**src/rtl/print_module.sv**
```systemverilog
// Sprite hit test and sprite-memory address generator, one pass per pixel strobe.
// Each pass runs IDLE -> LATCH -> COMPUTE -> OUTPUT on the 100 MHz clock.
`timescale 1ns/1ps
module print_module #(
  parameter int SPRITE_SIZE = 20
) (
  input  logic        clk,
  input  logic        reset,
  input  logic        clk_pixel,
  input  logic [31:0] data_reg,
  input  logic        active_area,
  input  logic [8:0]  pixel_x,
  input  logic [8:0]  pixel_y,
  output logic [16:0] address_memory,
  output logic        printtingScreen,
  output logic [17:0] check_value
);

  typedef enum logic [1:0] {
    ST_IDLE    = 2'd0,
    ST_LATCH   = 2'd1,
    ST_COMPUTE = 2'd2,
    ST_OUTPUT  = 2'd3
  } state_t;

  state_t      state_q, state_d;
  logic        clk_pixel_q;
  logic        pixel_event;

  logic        en_q, act_q;
  logic [8:0]  x_q, y_q, px_q, py_q;
  logic [12:0] base_q;
  logic        hit_q, hit_d;
  logic [16:0] addr_q, addr_d;

  logic [16:0] address_memory_q;
  logic        printing_q;
  logic [17:0] check_value_q;

  // Rising edge of the pixel strobe, seen through its one-clock history.
  assign pixel_event = clk_pixel & ~clk_pixel_q;

  always_ff @(posedge clk) begin
    if (!reset) begin
      state_q     <= ST_IDLE;
      clk_pixel_q <= 1'b0;
    end else begin
      state_q     <= state_d;
      clk_pixel_q <= clk_pixel;
    end
  end

  always_comb begin
    state_d = state_q;
    case (state_q)
      ST_IDLE:    if (pixel_event) state_d = ST_LATCH;
      ST_LATCH:   state_d = ST_COMPUTE;
      ST_COMPUTE: state_d = ST_OUTPUT;
      ST_OUTPUT:  state_d = ST_IDLE;
      default:    state_d = ST_IDLE;
    endcase
  end

  // Bounds are compared in 10 bits so X+SPRITE_SIZE-1 cannot wrap past 511.
  logic [9:0] x_lo, x_hi, y_lo, y_hi, px_w, py_w, row_w, col_w;

  always_comb begin
    x_lo   = {1'b0, x_q};
    y_lo   = {1'b0, y_q};
    x_hi   = x_lo + 10'(SPRITE_SIZE - 1);
    y_hi   = y_lo + 10'(SPRITE_SIZE - 1);
    px_w   = {1'b0, px_q};
    py_w   = {1'b0, py_q};
    row_w  = py_w - y_lo;
    col_w  = px_w - x_lo;
    hit_d  = en_q & act_q & (px_w >= x_lo) & (px_w <= x_hi)
                          & (py_w >= y_lo) & (py_w <= y_hi);
    addr_d = 17'(base_q) + 17'(row_w) * 17'(SPRITE_SIZE) + 17'(col_w);
  end

  always_ff @(posedge clk) begin
    if (!reset) begin
      en_q             <= 1'b0;
      act_q            <= 1'b0;
      x_q              <= '0;
      y_q              <= '0;
      px_q             <= '0;
      py_q             <= '0;
      base_q           <= '0;
      hit_q            <= 1'b0;
      addr_q           <= '0;
      address_memory_q <= '0;
      printing_q       <= 1'b0;
      check_value_q    <= '0;
    end else begin
      case (state_q)
        ST_LATCH: begin
          en_q   <= data_reg[31];
          x_q    <= data_reg[30:22];
          y_q    <= data_reg[21:13];
          base_q <= data_reg[12:0];
          act_q  <= active_area;
          px_q   <= pixel_x;
          py_q   <= pixel_y;
        end
        ST_COMPUTE: begin
          hit_q  <= hit_d;
          addr_q <= addr_d;
        end
        ST_OUTPUT: begin
          address_memory_q <= hit_q ? addr_q : 17'd0;
          printing_q       <= hit_q;
          check_value_q    <= {py_q, px_q};
        end
        default: ;
      endcase
    end
  end

  assign address_memory  = address_memory_q;
  assign printtingScreen = printing_q;
  assign check_value     = check_value_q;

endmodule

```
**config.mk**
```make
export PLATFORM = asap7
export DESIGN_NAME = print_module
export DESIGN_NICKNAME = d
export VERILOG_FILES = /design/src/rtl/print_module.sv
export SDC_FILE = /design/constraint.sdc
export NUM_CORES = 1
export LEC_CHECK = 0
export ABC_AREA = 1
export BUFFER_PORTS_ARGS = -buffer_cell BUFx3_ASAP7_75t_R
export CORE_UTILIZATION = 60
export CORNER = TC
export DETAILED_ROUTE_END_ITERATION = 8
export PLACE_DENSITY = 0.86
export SKIP_LAST_GASP = 1
export SYNTH_ARGS = -nofsm -noshare
export SYNTH_HDL_FRONTEND = slang
export SYNTH_SLANG_ARGS = --single-unit
```
**constraint.sdc**
```tcl
# times in ps, capacitances in fF
create_clock -name clk -period 835 [get_ports clk]
set_input_delay 125.25 -clock clk [delete_from_list [all_inputs] [get_ports clk]]
set_output_delay 125.25 -clock clk [all_outputs]
set_load 1 [all_outputs]
```
=== After elaboration in Yosys (flattened, before gate mapping) ===
Cells that the tools add are included.

* Add/sub/neg operators: 6
* $mul: 1
* Magnitude comparators: 4
* Equal/unequal tests: 4
* Multiplexer cells: 3
* Bitwise logic cells: 7
* Reduce and logical (&&, ||, !) cells: 1

{| class="wikitable"
|+ Operators with widths
! operator !! number
|-
| $add A9 B5 Y10 const B || 2
|-
| $le A9 B10 Y1 || 2
|-
| $sub A9 B9 Y10 || 2
|-
| $ge A9 B9 Y1 || 2
|-
| $add A16 B10 Y17 || 1
|-
| $mux W17 || 1
|-
| $add A13 B15 Y16 || 1
|-
| $mul A10 B3 Y13 const B || 1
|-
| $pmux W2 S4 || 1
|-
| $and A1 B1 Y1 || 6
|-
| $eq A2 B2 Y1 const B || 2
|-
| $eq A2 B1 Y1 const B || 1
|-
| $logic_not A2 Y1 || 1
|-
| $mux W2 || 1
|-
| $ne A2 B2 Y1 const B || 1
|-
| $not A1 Y1 || 1
|}

* Bits in registers: 108
* Input port bits: 54
* Output and inout port bits: 36
* Word-level logic and storage cells: 40

=== Logic depth before layout (Yosys ltp) ===
* Depth in word-level cells: 5
* Depth in mapped cells: 27
* Gate-level depth less buffers: 27

=== Worst setup path before layout ===
Ideal clock, no wire load.

* Kind: reg2reg
* Start point: reg y_q[0]
* End point: reg addr_q[12]
* Setup time: 20.7 ps
* Arrival: 660.3 ps
* Data required time: 814.3 ps
* Slack: 154.0 ps
* Stages on the path, launching flop included: 26
* Buffers on the path: 0
* Period minus slack after synthesis: 681.0 ps
* Cells stage by stage: DFFHQNx1 -> INVx1 -> NAND2x1 -> INVx1 -> FAx1 -> INVx1 -> AOI21x1 -> OAI21x1 -> XOR2x2 -> XOR2x2 -> FAx1 -> INVx1 -> FAx1 -> INVx1 -> FAx1 -> NOR2x1 -> INVx1 -> OA21x2 -> AO21x1 -> AND3x1 -> OR3x1 -> INVx1 -> OA21x2 -> AOI21x1 -> XOR2x1 -> AOI21x1

* Word-level cells in the longest chain between the ends: 4

{| class="wikitable"
|+ RTL lines
! element !! line !! source
|-
| start: declaration || 31 || <nowiki>logic [8:0] x_q, y_q, px_q, py_q;</nowiki>
|-
| start signal: assignment || 100 || <nowiki>y_q <= data_reg[21:13];</nowiki>
|-
| $sub A9 B9 Y10 || 74 || <nowiki>row_w = py_w - y_lo;</nowiki>
|-
| $mul A10 B3 Y13 || 78 || <nowiki>addr_d = 17'(base_q) + 17'(row_w) * 17'(SPRITE_SIZE) + 17'(col_w);</nowiki>
|-
| $add A13 B15 Y16 || 78 ||
|-
| $add A16 B10 Y17 || 78 ||
|-
| end signal: assignment || 108 || <nowiki>addr_q <= addr_d;</nowiki>
|-
| end: declaration || 34 || <nowiki>logic [16:0] addr_q, addr_d;</nowiki>
|}

Every way passes these cells.
A chain may end at the register's enable or synchronous reset.

=== Worst setup path in the final report ===
Ends and elaborated chain as after synthesis.

==> qor_table.md <==
| Stage | Parameter | Reported |
|---|---|---|
| clocking | TritonCTS clock tree | built |
| clocking | Number of H-tree branching levels | 3 |
| timing | Final hold viol count | 0 |
| logic synthesis | Most frequent cells after synthesis | INVx1 (154), OA21x2 (107), DFFHQNx1 (104), NAND2x1 (75) |
| drt | Via count | 6964 |
| timing | Final-report max-slew violation count | 0 |
| floorplanning | Number of top-level design ports | 90 |
| global routing | Global-route wire length before repair | 2.99 mm |
| drt | DRC Markers | 0 |
| run status | Outcome | complete, no violations |
| clocking | Post-CTS resize count | 0 |
| clocking | Total of hold buffers inserted after clock tree synthesis | 0 |
| global routing | Global Route Usage Sum | 0.100 |
| logic synthesis | Post-synthesis instance total | 836 |
| global routing | Overflow left after global routing | 0 |
| timing | Smallest hold slack | 52.2 ps |
| final layout | Number of diodes added for antenna fixing | 0 |
| worst hold path | Worst hold path class | reg -> reg |
| timing | Fmax | 1390 MHz |
| critical path | Cell type with the highest occurrence count on the critical path | INVx1 |
| global routing | Pin count of the biggest net entering global routing | 65 |
| floorplanning | X dimension of the die | 14.9 um |
| drt | Total wire length | 1.80 mm |
| power and ir drop | Proportion of power drawn by the clock network | 0.112 |
| logic synthesis | Share of the synthesized area in the top cell type | 0.301 |
| power and ir drop | Switching power of the nets | 0.404 mW |
| power and ir drop | Maximum vdd ir drop | 4.14 mV |
| timing | Share of the clock period used by the worst path | 0.864 |
| floorplanning | Initial core utilization | 0.614 |
| logic synthesis | Top_reg_cell synth | DFFHQNx1 |
| logic synthesis | Yosys reg bits | 104 |
| critical path | Data required, critical path | 888 ps |
| clocking | TritonCTS buffer count | 9 |
| clocking | Post-CTS setup buffer count | 0 |
| timing | Total setup violations reported at the end of the flow | 0 |
| timing | Aggregate negative setup slack | 0 ps |
| floorplanning | Number of standard-cell rows in the floorplan | 47 |
| drt | 1st-pass router iterations | 6 |
| drt | Average wire per cell in the routed design | 1.78 um |
| logic synthesis | Dominant cell by count in the synthesized netlist | INVx1 |
| critical path | Kind of cell adding the most delay to the critical path | adder cells |
| final layout | Final nets | 979 |
| clocking | Clock root cell | BUFx4 |
| final layout | Share of final-layout standard cells stronger than drive strength 1 | 0.346 |
| logic synthesis | Cell types with the largest area share after synthesis | DFFHQNx1 (30%), OA21x2 (11%), INVx1 (6.7%) |
| critical path | Worst Setup Start Kind | flip-flop |
| logic synthesis | Warning count from the yosys run | 1 |
| power and ir drop | Share of total power consumed by net switching | 0.466 |
| global routing | Number of global-route vias before repair | 6505 |
| job | Number of max-capacitance violations reported | 0 |
| clocking | Clock buffer depth | 2 |
| power and ir drop | Cell internal pwr | 0.462 mW |
| drt | Remaining antenna violation count | 0 |
| timing | Measured slew at the worst slew-check pin | 266 ps |
| logic synthesis | Sequential share of the synthesized area | 0.301 |
| logic synthesis | Count of cell types in the netlist | 31 |
| critical path | Top fanout value on the critical path | 4 |
| place | RD Place Congestion | 0.561 |
| clocking | Worst skew pair latency | 70 ps |
| timing | Worst clock skew | 7.08 ps |
| logic synthesis | Mean Syn Cell Area | 0.120 um^2 |
| power and ir drop | Combinational group share of total power | 0.685 |
| drt | Initial drt markers | 131 |
| critical path | Category of the most critical setup path | reg -> reg |
| place | Final HPWL from detailed placement | 1.38 mm |
| critical path | Delay of the slowest critical-path stage | 72 ps |
| power and ir drop | Seq pwr share | 0.202 |
| critical path | Endpoint type of the worst setup path | flip-flop |
| floorplanning | Die height | 14.9 um |
| critical path | Max stage delay cell, worst path | FAx1 |
| timing | Post-route minimum period | 721 ps |
| timing | Worst-case headroom to the max-slew limit | 0.169 |
| power and ir drop | Cell leakage power | 97.5 nW |
| floorplanning | Core box area | 164 um^2 |
| floorplanning | Die outline area | 223 um^2 |
| critical path | Worst Path Arrival | 774 ps |
| final layout | P&R area growth vs syn | 11.1% |
| power and ir drop | Power density of the placed cells | 7750 nW/um^2 |
| timing | Unrepaired setup endpoints after global routing | false |
| critical path | Setup slack of the worst register-to-register path | 114 ps |
| critical path | Combined buffer and inverter count along the critical path | 7 |
| clocking | CTS Sinks | 104 |
| logic synthesis | Ys async rst share | 0 |
| place | IO buf count | 87 |
| drt | Per-cell via count in the routed design | 6.92 |
| logic synthesis | Post-Syn Area | 101 um^2 |
| clocking | Clock transition at the registers of the reported paths | 35 ps |
| logic synthesis | Library cell occupying the most area in the post-synthesis netlist | DFFHQNx1 |
==> stage by stage <==
| step | cells | area, um^2 | setup WS, ps | total power, mW | util |
|---|---|---|---|---|---|
| 5_1_grt | 1007 | 112 | 77.0 | 0.904 | 0.683 |
| 3_5_place_dp | 991 | 109 | 123 | 0.775 | 0.666 |
| 6_report | 1007 | 112 | 114 | 0.867 | 0.683 |
| 4_1_cts | 1007 | 112 | 116 | 0.868 | 0.683 |
| 2_1_floorplan | 837 | 101 | 154 | 0.725 | - |
| 3_3_place_gp | 991 | 109 | 133 | 0.769 | 0.666 |
==> metal layers <==
layer	GRT usage	routed length [um]	share of wire
M6	0	0	0
M2	0.232	688	0.38
M5	0.0203	39	0.022
M4	0.0314	172	0.096
M7	0	0	0
M3	0.203	897	0.50
==> final timing paths <==
path | from | endpoint | depth (start not counted)
max | y_q[0] | addr_q[12] | 25
min | addr_q[2] | addr_q[2] | 1
max reg2reg | y_q[0] | addr_q[12] | 25
min reg2reg | addr_q[2] | addr_q[2] | 1
==> cells in the final DEF (no fill, tap or decap), drive strengths merged <==
cell type	instances
FA	17
OA22	4
INV	168
AO32	16
AOI221	1
AOI22	1
DFFHQN	104
OA211	16
AOI21	57
NOR2	64
AND3	6
OA21	107
AO22	22
OR4	1
CKINVDC	3
NAND3	5
TIELO	2
XOR2	37
BUF	99
NAND2	79
MAJ	5
AO21	26
AND2	9
AO221	3
OAI21	45
OR3	5
XNOR2	11
==> cell type report <==
type	instances	area, um^2
well taps	94	2.74
inverters	166	7.46
tie cells	2	0.0875
clock inverters	5	1.18
clock buffers	11	1.56
flip-flops and latches	104	30.3
multi-input cells	537	60.7
fillers	858	52.0
repair buffers	88	7.70
==> flip-flops by register name, indices dropped and copies added, names as in the netlist, 2 cells and up <==
name and count:
x_q 9, state_q 2, y_q 9, address_memory 15, addr_q 15, px_q 9, base_q 13, check_value 18
py_q 9
==> kinds of logic after synthesis <==
group           count (synthesis)  synth area share
flops                         104             0.301
simple gates                  169             0.157
compound gates                298             0.329
other cells                     1          0.000435
buf+inv                       194            0.0944
fa+ha+maj                      22            0.0410
xor+xnor                       48            0.0767
==> power by group through the flow <==
stage,clock (mW),sequential [mW],combinational (mW)
6_report,0.0975,0.175,0.594
5_1_grt,0.102,0.176,0.625
4_1_cts,0.0985,0.175,0.595
3_5_place_dp,0,0.182,0.593
3_3_place_gp,0,0.182,0.587
2_1_floorplan,0,0.181,0.544
No activity file was read; power rests on OpenSTA's default activity.
